<file path="src/rtl/calc_sequencer_if.sv">
// calc_sequencer_if: program-load, control and ALU bus of the calculator sequencer.
interface calc_sequencer_if #(parameter int ADDR_W = 4);
   logic              prog_we;
   logic [ADDR_W-1:0] prog_addr;
   logic [12:0]       prog_data;
   logic              start;
   logic [7:0]        alu_a;
   logic [7:0]        alu_b;
   logic [3:0]        alu_sel;
   logic [7:0]        alu_result;
   logic              alu_cout;
   logic [7:0]        acc;
   logic              carry;
   logic [ADDR_W-1:0] pc;
   logic              busy;
   logic              done;
   modport master (
      input  prog_we, prog_addr, prog_data, start, alu_result, alu_cout,
      output alu_a, alu_b, alu_sel, acc, carry, pc, busy, done
   );
   modport slave (
      output prog_we, prog_addr, prog_data, start, alu_result, alu_cout,
      input  alu_a, alu_b, alu_sel, acc, carry, pc, busy, done
   );
endinterface

</file>
<file path="src/rtl/calc_sequencer.sv">
// calc_sequencer: runs a small stored program through the external 8-bit ALU,
// two cycles per instruction (fetch, then execute and capture result/carry).
module calc_sequencer #(
   parameter int ADDR_W = 4,
   parameter int DEPTH  = 2**ADDR_W
) (
   input logic              clk,
   input logic              rst,
   calc_sequencer_if.master bus
);
   typedef enum logic [1:0] {IDLE, FETCH, EXEC, DONE} state_t;
   state_t            state, next;
   logic [12:0]       mem [DEPTH];
   logic [12:0]       ir;
   logic [7:0]        acc;
   logic              carry;
   logic [ADDR_W-1:0] pc;
   logic              busy;
   logic              stop;
   assign stop = ir[12] || pc == ADDR_W'(DEPTH - 1);
   always_ff @(posedge clk or posedge rst)
      if (rst) state <= IDLE;
      else     state <= next;
   always_comb
      next = state == IDLE  ? (bus.start ? FETCH : IDLE) :
             state == FETCH ? EXEC :
             state == EXEC  ? (stop ? DONE : FETCH) : IDLE;
   always_comb begin
      busy        = state == FETCH || state == EXEC;
      bus.busy    = busy;
      bus.done    = state == DONE;
      bus.alu_a   = acc;
      bus.alu_b   = state == EXEC ? ir[7:0] : 8'd0;
      bus.alu_sel = state == EXEC ? ir[11:8] : 4'b0010;
      bus.acc     = acc;
      bus.carry   = carry;
      bus.pc      = pc;
   end
   // program memory has no reset; writes are only honoured while not running
   always_ff @(posedge clk)
      if (bus.prog_we && !busy) mem[bus.prog_addr] <= bus.prog_data;
   always_ff @(posedge clk or posedge rst)
      if (rst) begin
         acc   <= '0;
         carry <= 1'b0;
         pc    <= '0;
         ir    <= '0;
      end else if (state == IDLE && bus.start) begin
         acc   <= '0;
         carry <= 1'b0;
         pc    <= '0;
      end else if (state == FETCH) begin
         ir    <= mem[pc];
      end else if (state == EXEC) begin
         acc   <= bus.alu_result;
         carry <= bus.alu_cout;
         if (!stop) pc <= pc + 1'b1;
      end
endmodule

</file>
<file path="src/flat_wrapper.sv">
// flat-port wrapper written by rule: the top's interface ports become plain ports
module calc_sequencer_flat 
#(
   parameter int ADDR_W = 4,
   parameter int DEPTH  = 2**ADDR_W
)
  (clk, rst, bus_prog_we, bus_prog_addr, bus_prog_data, bus_start, bus_alu_result, bus_alu_cout, bus_alu_a, bus_alu_b, bus_alu_sel, bus_acc, bus_carry, bus_pc, bus_busy, bus_done);
  calc_sequencer_if #(.ADDR_W(ADDR_W)) bus_i ();
  input logic clk;
  input logic rst;
  input wire logic [$bits(bus_i.prog_we)-1:0] bus_prog_we;
  input wire logic [$bits(bus_i.prog_addr)-1:0] bus_prog_addr;
  input wire logic [$bits(bus_i.prog_data)-1:0] bus_prog_data;
  input wire logic [$bits(bus_i.start)-1:0] bus_start;
  input wire logic [$bits(bus_i.alu_result)-1:0] bus_alu_result;
  input wire logic [$bits(bus_i.alu_cout)-1:0] bus_alu_cout;
  output wire logic [$bits(bus_i.alu_a)-1:0] bus_alu_a;
  output wire logic [$bits(bus_i.alu_b)-1:0] bus_alu_b;
  output wire logic [$bits(bus_i.alu_sel)-1:0] bus_alu_sel;
  output wire logic [$bits(bus_i.acc)-1:0] bus_acc;
  output wire logic [$bits(bus_i.carry)-1:0] bus_carry;
  output wire logic [$bits(bus_i.pc)-1:0] bus_pc;
  output wire logic [$bits(bus_i.busy)-1:0] bus_busy;
  output wire logic [$bits(bus_i.done)-1:0] bus_done;
  assign bus_i.prog_we = bus_prog_we;
  assign bus_i.prog_addr = bus_prog_addr;
  assign bus_i.prog_data = bus_prog_data;
  assign bus_i.start = bus_start;
  assign bus_i.alu_result = bus_alu_result;
  assign bus_i.alu_cout = bus_alu_cout;
  assign bus_alu_a = bus_i.alu_a;
  assign bus_alu_b = bus_i.alu_b;
  assign bus_alu_sel = bus_i.alu_sel;
  assign bus_acc = bus_i.acc;
  assign bus_carry = bus_i.carry;
  assign bus_pc = bus_i.pc;
  assign bus_busy = bus_i.busy;
  assign bus_done = bus_i.done;
  calc_sequencer #(.ADDR_W(ADDR_W), .DEPTH(DEPTH)) u_core (.clk(clk), .rst(rst), .bus(bus_i));
endmodule
</file>
<file path="config.mk">
export PLATFORM = ihp-sg13g2
export DESIGN_NAME = calc_sequencer_flat
export DESIGN_NICKNAME = d
export VERILOG_FILES = /design/src/rtl/calc_sequencer_if.sv /design/src/rtl/calc_sequencer.sv /design/src/flat_wrapper.sv
export SDC_FILE = /design/constraint.sdc
export NUM_CORES = 1
export LEC_CHECK = 0
export BUFFER_PORTS_ARGS = -buffer_cell sg13g2_buf_2
export CAP_MARGIN = 20
export CORE_MARGIN = 20
export CORE_UTILIZATION = 50
export DETAILED_ROUTE_END_ITERATION = 10
export GPL_ROUTABILITY_DRIVEN = 1
export PLACE_DENSITY = 0.69
export SYNTH_ARGS = -nofsm -noshare
export SYNTH_HDL_FRONTEND = slang
export SYNTH_SLANG_ARGS = --single-unit
export TNS_END_PERCENT = 50
</file>
<file path="constraint.sdc">
create_clock -name clk -period 1.45 [get_ports clk]
set_input_delay 0.2175 -clock clk [delete_from_list [all_inputs] [get_ports clk]]
set_output_delay 0.2175 -clock clk [all_outputs]
set_load 0.005 [all_outputs]
</file>
Word-level counts from Yosys, hierarchy flattened

Memory sizes are Yosys's and may differ from the RTL's. A register that Yosys moved wholly into a read port is not among the register bits.
Cells that the tools add are included.

Register bits after elaboration: 15
RAM bits: 208
Input bits: 30
Word-level logic and storage cells: 42
Memories: 1

Memory list:

| name       | depth | bits a word | rd ports | clocked after memory_dff | wr ports | RTL line             | text |
|---|---|---|---|---|---|---|---|
| u_core.mem | 16    | 13          | 1        | 1                        | 1        | calc_sequencer.sv:13 | `logic [12:0] mem [DEPTH];` |

Add/sub/neg operators: 1
Equal/unequal tests: 6
Muxes and demuxes: 19
Bitwise logic cells: 1
Reductions and logical operators: 10

Operators with widths:

| operator                                                         | count |
|---|---|
| 8-bit 2-to-1 mux                                                 | 4 |
| 4-bit 2-to-1 mux                                                 | 5 |
| 2-bit 2-to-1 mux                                                 | 4 |
| 1-bit 2-to-1 mux                                                 | 6 |
| 4-bit by 1-bit adder with 4-bit output (second input constant)   | 1 |
| 2-bit == test (second input constant)                            | 2 |
| 4-bit == test (second input constant)                            | 1 |
| 2-bit inequality test (second input constant)                    | 2 |
| 2-bit AND reduction                                              | 2 |
| 3-bit AND reduction                                              | 1 |
| 2-bit by 1-bit == test with 1-bit output (second input constant) | 1 |
| 1-bit logical AND                                                | 2 |
| 2-bit logical NOT                                                | 1 |
| 1-bit logical OR                                                 | 2 |
| 2-bit nonzero test                                               | 1 |
| 1-bit logical NOT                                                | 1 |
| 1-bit inverter                                                   | 1 |

Longest topological paths before layout

Gate-level depths: netlist of run 1.

Depth after elaboration: 6
Depth in mapped cells: 8

Worst setup path after synthesis of run 1

No wires, ideal clock.

Path type: flip-flop to flip-flop
From: register u_core.state[0]
To: memory u_core.mem[12][10]
Setup time: 0.122 ns
Arrival time: 1.096 ns
Required time: 1.328 ns
Path slack: 0.232 ns
Stages on the path, launching flop included: 8
Period minus slack after synthesis: 1.218 ns
Cell sequence: dfrbpq_1 > nand2b_2 > nand4_1 > or2_1 > buf_4 > nor3_2 > buf_8 > mux2_1

Word-level cells in the longest chain between the ends: 6
Elaborated cells on any way between the ends: 7
Those cells by class: eq/ne: 2; mux: 2; reduce/logical: 3

Ends and longest elaborated chain:

| element                                                                          | RTL line             | text |
|---|---|---|
| start, declared                                                                  | calc_sequencer.sv:12 | `state_t state, next;` |
| start signal, assigned                                                           | calc_sequencer.sv:23 | `else state <= next;` |
| 2-bit by 1-bit == test with 1-bit output / 2-bit == test (equally long branches) | calc_sequencer.sv:29 | `busy = state == FETCH \|\| state == EXEC;` |
| 1-bit logical OR (*)                                                             | calc_sequencer.sv:29 |  |
| 1-bit logical NOT (*)                                                            | calc_sequencer.sv:41 | `if (bus.prog_we && !busy) mem[bus.prog_addr] <= bus.prog_data;` |
| 1-bit logical AND (*)                                                            | calc_sequencer.sv:41 |  |
| 1-bit 2-to-1 mux (*)                                                             | calc_sequencer.sv:41 |  |
| 1-bit 2-to-1 mux (implied by the code) (*)                                       | calc_sequencer.sv:41 |  |
| end, declared                                                                    | calc_sequencer.sv:13 |  |

Every way passes the cells marked *; elsewhere a longest branch is shown, timed or not.

Worst setup path in the final report of run 1

From: register u_core.state[0]
To: memory u_core.mem[10][5]

Same word-level chain as after synthesis.

==> results of run 1 <==
==> routing by layer <==
layer | routed length (µm) | up-vias
Metal1 | - | 3589
Metal2 | 18300 | 2979
Metal3 | 15800 | 76
Metal4 | 521 | 0
Metal5 | 0 | -
==> repair_timing <==
item / in CTS / in global routing
resized for setup: 1 / 11
setup buffers: 0 / 3
pin swaps: 0 / 2
endpoints found under the setup margin: 6 / 54
==> flip-flops by register name, summed over array words and instances (netlist names) <==
signal	cells
u_core.mem	208
u_core.bus.acc	8
u_core.state	2
u_core.bus.pc	4
u_core.ir	13
u_core.bus.carry	1
==> synth_stat cells <==
cell type / n
mux2_1: 268
dfrbpq_1: 236
nor2_1: 62
buf_1: 54
inv_1: 30
mux4_1: 29
a22oi_1: 21
nand2_1: 17
a21oi_1: 16
buf_4: 16
buf_2: 13
nor4_1: 12
nor2_2: 9
nand2b_2: 6
nor3_1: 6
nand2b_1: 5
o21ai_1: 3
and2_1: 2
and4_1: 2
buf_8: 2
nand2_2: 2
nor2b_2: 2
nor3_2: 2
or2_1: 2
and3_1: 1
nand3_1: 1
nand4_1: 1
nor2b_1: 1
tiehi: 1
==> per-stage QoR <==
step	utilization	instance area (µm²)	instances	total power [µW]	setup WS, ps
final	0.615	24200	1166	26300	67.4
after global routing	0.615	24200	1166	27400	-6.50
after CTS	0.613	24100	1163	26400	18.5
after detailed placement	0.571	22400	1121	20800	66.5
after global placement	0.571	22400	1121	20700	97.7
after floorplan	-	21600	1029	18900	232
==> final timing paths <==
check                           startpoint                 to  cells after the start  slack, ps
hold / removal                bus_alu_cout   u_core.bus.carry                      3        100
setup reg to reg           u_core.state[0]  u_core.mem[10][5]                      6         70
min in group asynchronous              rst  u_core.bus.acc[2]                      2        270
setup / recovery           u_core.state[0]  u_core.mem[10][5]                      6         70
max in group asynchronous              rst       u_core.ir[7]                      3        930
hold reg to reg               u_core.ir[8]       u_core.ir[8]                      2        300
==> cell families (layout without fill, tap and decap cells) <==
group | after synthesis | count (layout) | share of synthesized area
other cells | 1 | 208 | 0.000362
compound gates | 40 | 40 | 0.0199
mux | 297 | 297 | 0.297
flops | 236 | 236 | 0.576
simple gates | 133 | 133 | 0.0586
buf+inv | 115 | 252 | 0.0475
==> placed cells by master, fill, tap and decap left out, types with 2 or more instances in the layout <==
cell type  count
buf_1         75
nand2b_1       5
dfrbpq_1     235
a21oi_1       16
tiehi        208
inv_1         30
o21ai_1        3
mux4_1        29
nand2_2        2
nor2_1        58
and4_1         2
nor3_1         6
nor4_1        12
nor2_2        13
buf_2         88
nor2b_2        2
a22oi_1       21
buf_8         22
nand2_1       17
buf_16        32
mux2_1       268
buf_4          4
nor3_2         2
nand2b_2       6
==> worst max-delay path, cell delays in order, from the launching register on <==
cell and delay, ps:
dfrbpq_1 240, nand2b_2 130, nand4_1 200, nand2b_2 210, nor2_2 110, buf_2 180
mux2_1 190
==> report_power, final <==
part,internal (µW),total (µW),switching [µW]
Clock,3660,5550,1890
Sequential,13300,14400,1100
Combinational,3900,6380,2480
==> cell type report <==
class,count,area share
Sequential cell,236,0.478
Multi-Input combinational cell,470,0.313
Timing Repair Buffer,180,0.0706
Clock buffer,41,0.0688
Tie cell,208,0.0624
Inverter,30,0.00675
Clock inverter,1,0.000450
==> impl_metrics.ini, run 1 <==
[run_status]
status = finished, final reports clean

[layout]
register_area_mm2 = 0.0116
nets = 1195
area_growth_pct = 20.5
drive_gt1_frac = 0.150
fillCellCount = 1856
multi_input_area_mm2 = 0.00756
antenna_cells = 0

[timing]
hold_ws_ps = 104
min_period_ps = 1380
fin_skew_ps = 4.51
fin_crit_sh = 0.954
worst_pin_slew_ps = 336
drv_fanout = 0
timing.setup.tns_ps = 0
fmax_mhz = 723
maxSlewViolCount = 0
rsz0062_at_grt = yes
hold_viol_final = 0
setup_violations = 0
slew_headroom = 0.866

[logic_synthesis]
synth-seq-cells = 236
synthDistinctLibCells = 29
ys_seq_area_frac = 0.576
synth_area_mm2 = 0.0201
synth_top_area_frac = 0.576
synthCells = 822
synth_top_area_cell = dfrbpq_1
avgSynthCellArea_um2 = 24.4
synthTopCellsByArea = dfrbpq_1 (58%), mux2_1 (24%), mux4_1 (5.5%)
synth_warnings = 1

[floorplan]
die_x_um = 240
fp.coreArea_mm2 = 0.0393
die-area_mm2 = 0.0578
start_util = 0.510
nWellTaps = 0
io_pins = 65
die_y_um = 240
rows = 52

[global_routing]
track_usage = 0.0799
metal4_usage = 0.000226
grtUsagemetal3 = 0.133
metal2_usage = 0.192
grt_pass1_wl_um = 53000
antenna_found_initial = 0
grt_max_degree = 9
grt_overflow = 0
busiest_layer = Metal2
grt_pass1_vias = 7288

[clocking]
clockBufferDepth = 3
cts_made_buffers = 39
clock-sinks = 236
path_clk_slew_ps = 20
cts_tree = done
clk_latency_ps = 290
htree_levels = 3
root_buffer = buf_8
cts.hold.buffers_added = 0

[setup_path]
cp_max_fo = 8
crit_arrival_ps = 1550
critical_path_required_ps = 1620
startpoint_type = flop
critical_path_class = flop to flop
critPathCaptureType = flop

[detailed_routing]
routed_wirelength_um = 34700
dr.pass1.iters = 7
viasPerCell = 5.70
wl_per_cell_um = 29.7
num_vias = 6644
drtIter0Drc = 282
ant_nets = 0
drc = 0

[pwr]
powerDensity_mw_per_mm2 = 1090
leakagePower_uw = 1.12
ir_drop_mv = 11.7

[job]
cap_violations = 0

[place]
portBuffers = 64
gp_congestion = 0.512
dpl.hpwl_um = 26600

[min_path]
hp-class = input pin to flop
(Power assumes the default switching activity.)
==> run 2, diff against run 1 <==
==> constraint.sdc (replaced) <==
create_clock -name clk -period 1.45 [get_ports clk]
set_input_delay 0.145 -clock clk [delete_from_list [all_inputs] [get_ports clk]]
set_output_delay 0.145 -clock clk [all_outputs]
set_load 0.005 [all_outputs]
==> impl_metrics.ini, run 2 (same netlist as run 1, synthesis figures left out) <==
[setup_path]
critical_path_class = flop to flop
max_stage_delay_ps = 230
rr_worst_depth = 6
crit_arrival_ps = 1510
timing.rr.end = u_core.mem[12][8]
critPathCaptureType = flop
worst-r2r-setup-slack_ps = 110
startpoint_type = flop
crit_chain = nand2b_2 > nand4_1 > or2_1 > nor3_2 > buf_1 > mux2_1
slowest_stage = dfrbpq_1
cp_max_fo = 7
critical_path_required_ps = 1620
r2r-start = u_core.state[0]
cpLargestDelayFamily = simple AND/OR/NAND/NOR gates
path_buf_inv = 1

[layout]
most-common-layout-cells = mux2_1 (268), dfrbpq_1 (236), tiehi (208)
antenna_cells = 0
largest_reg_flops = 208
nets = 1190
layout_commonest_cell = mux2_1
area_growth_pct = 20.0
reg_top3 = u_core.mem: 208 flops, u_core.ir: 13 flops, u_core.bus.acc: 8 flops
drive_gt1_frac = 0.142
regMostFlops = u_core.mem
fillCellCount = 1903

[timing]
rsz0062_at_grt = no
drv_fanout = 0
maxSlewViolCount = 0
min_period_ps = 1340
fin_crit_sh = 0.926
hold_viol_final = 0
worst_pin_slew_ps = 355
timing.setup.tns_ps = 0
slew_headroom = 0.859
fin_skew_ps = 5.18
worst_slack_ps = 107
fmax_mhz = 745
setup_violations = 0

[pwr]
p_int_uw = 20800
clockPowerShare = 0.212
seqPwrFrac = 0.547
p_sw_uw = 5440
ir_drop_mv = 18.6
p_sw_frac = 0.207
powerDensity_mw_per_mm2 = 1090
leakagePower_uw = 1.12
pwr-share-comb = 0.241

[global_routing]
antenna_found_initial = 0
grt_max_degree = 9
track_usage = 0.0789
grt_pass1_vias = 7395
grt_pass1_wl_um = 52700
grt_overflow = 0

[clocking]
root_buffer = buf_8
clock-sinks = 236
path_clk_slew_ps = 30
cts_tree = done
clk_latency_ps = 290
clockBufferDepth = 3
htree_levels = 3
cts_made_buffers = 39

[floorplan]
nWellTaps = 0
die_y_um = 240
start_util = 0.510
die-area_mm2 = 0.0578
die_x_um = 240
fp.coreArea_mm2 = 0.0393
rows = 52
io_pins = 65

[min_path]
hp-class = input pin to flop
holdPathEnd = u_core.bus.carry
min_from = bus_alu_cout
holdPathStages = 3

[detailed_routing]
drc = 0
num_vias = 6646
drtIter0Drc = 237
dr.pass1.iters = 4
ant_nets = 0
viasPerCell = 5.72
routed_wirelength_um = 34300
wl_per_cell_um = 29.5

[run_status]
status = finished, final reports clean

[job]
cap_violations = 0

[place]
portBuffers = 64
dpl.hpwl_um = 26300
gp_congestion = 0.507
place_ws_ps = 84.4
==> run 2: cell count changes in the layout (fill, tap and decap cells not counted), moves of 4 or more <==
cell    change
buf_8       -5
nor2_1      +4
buf_2       -5
nor2_2      -4
buf_4       +6
==> run 2: cell type report <==
| type | instances | area, µm² | area share |
|---|---|---|---|
| flip-flops and latches | 236 | 11600 | 0.480 |
| clock inverters | 1 | 10.9 | 0.000452 |
| multi-input cells | 470 | 7560 | 0.314 |
| tie cells | 208 | 1510 | 0.0627 |
| repair buffers | 175 | 1620 | 0.0674 |
| clock buffers | 41 | 1660 | 0.0691 |
| inverters | 30 | 163 | 0.00678 |
==> run 2: power groups by stage <==
| stage | logic (µW) | clock network [µW] | registers [µW] |
|---|---|---|---|
| floorplan | 4900 | 0 | 14000 |
| global placement | 6210 | 0 | 14400 |
| detailed placement | 6300 | 0 | 14400 |
| CTS | 6350 | 5610 | 14400 |
| global route | 6890 | 5840 | 14600 |
| finish | 6310 | 5550 | 14400 |
==> run 2: what timing repair did <==
action | CTS | global route
endpoints found under the setup margin | 1 | 3
hold buffers | 0 | 0
setup buffers | 0 | 0
pin swaps | 0 | 0
gates resized for setup | 1 | 3
endpoints found under the hold margin | 0 | 0
==> run 2: through the flow <==
stage / area [µm²] / hold WS (ps) / power, µW / util / std cells
finish: 24100 / 35.7 / 26200 / 0.612 / 1161
global route: 24100 / 8.15 / 27300 / 0.612 / 1161
CTS: 24100 / 12.7 / 26300 / 0.612 / 1161
detailed placement: 22400 / 299 / 20700 / 0.569 / 1119
global placement: 22400 / 289 / 20600 / 0.569 / 1119
floorplan: 21600 / 256 / 18900 / - / 1029
==> run 2: how the worst max path moves through the flow <==
stage               cells past startpoint        startpoint                 end
floorplan                               7   u_core.state[0]  u_core.mem[12][10]
global placement                        6  u_core.bus.pc[1]        u_core.ir[0]
detailed placement                      6  u_core.bus.pc[1]        u_core.ir[0]
CTS                                     6   u_core.state[1]            bus_busy
global route                            6   u_core.state[1]            bus_busy
finish                                  6   u_core.state[0]   u_core.mem[12][8]
==> run 2: per-layer routing <==
| layer | track usage | wire length [µm] | vias to the layer above |
|---|---|---|---|
| Metal1 | - | - | 3564 |
| Metal2 | 0.187 | 18000 | 3030 |
| Metal3 | 0.133 | 15900 | 50 |
| Metal4 | 0.000903 | 393 | 2 |
| Metal5 | 0 | 6 | - |
==> run 2: worst register-to-register path, stage by stage, from the launching register on <==
cell and delay, ps:
dfrbpq_1 230, nand2b_2 130, nand4_1 140, or2_1 200, nor3_2 90, buf_1 230
mux2_1 210
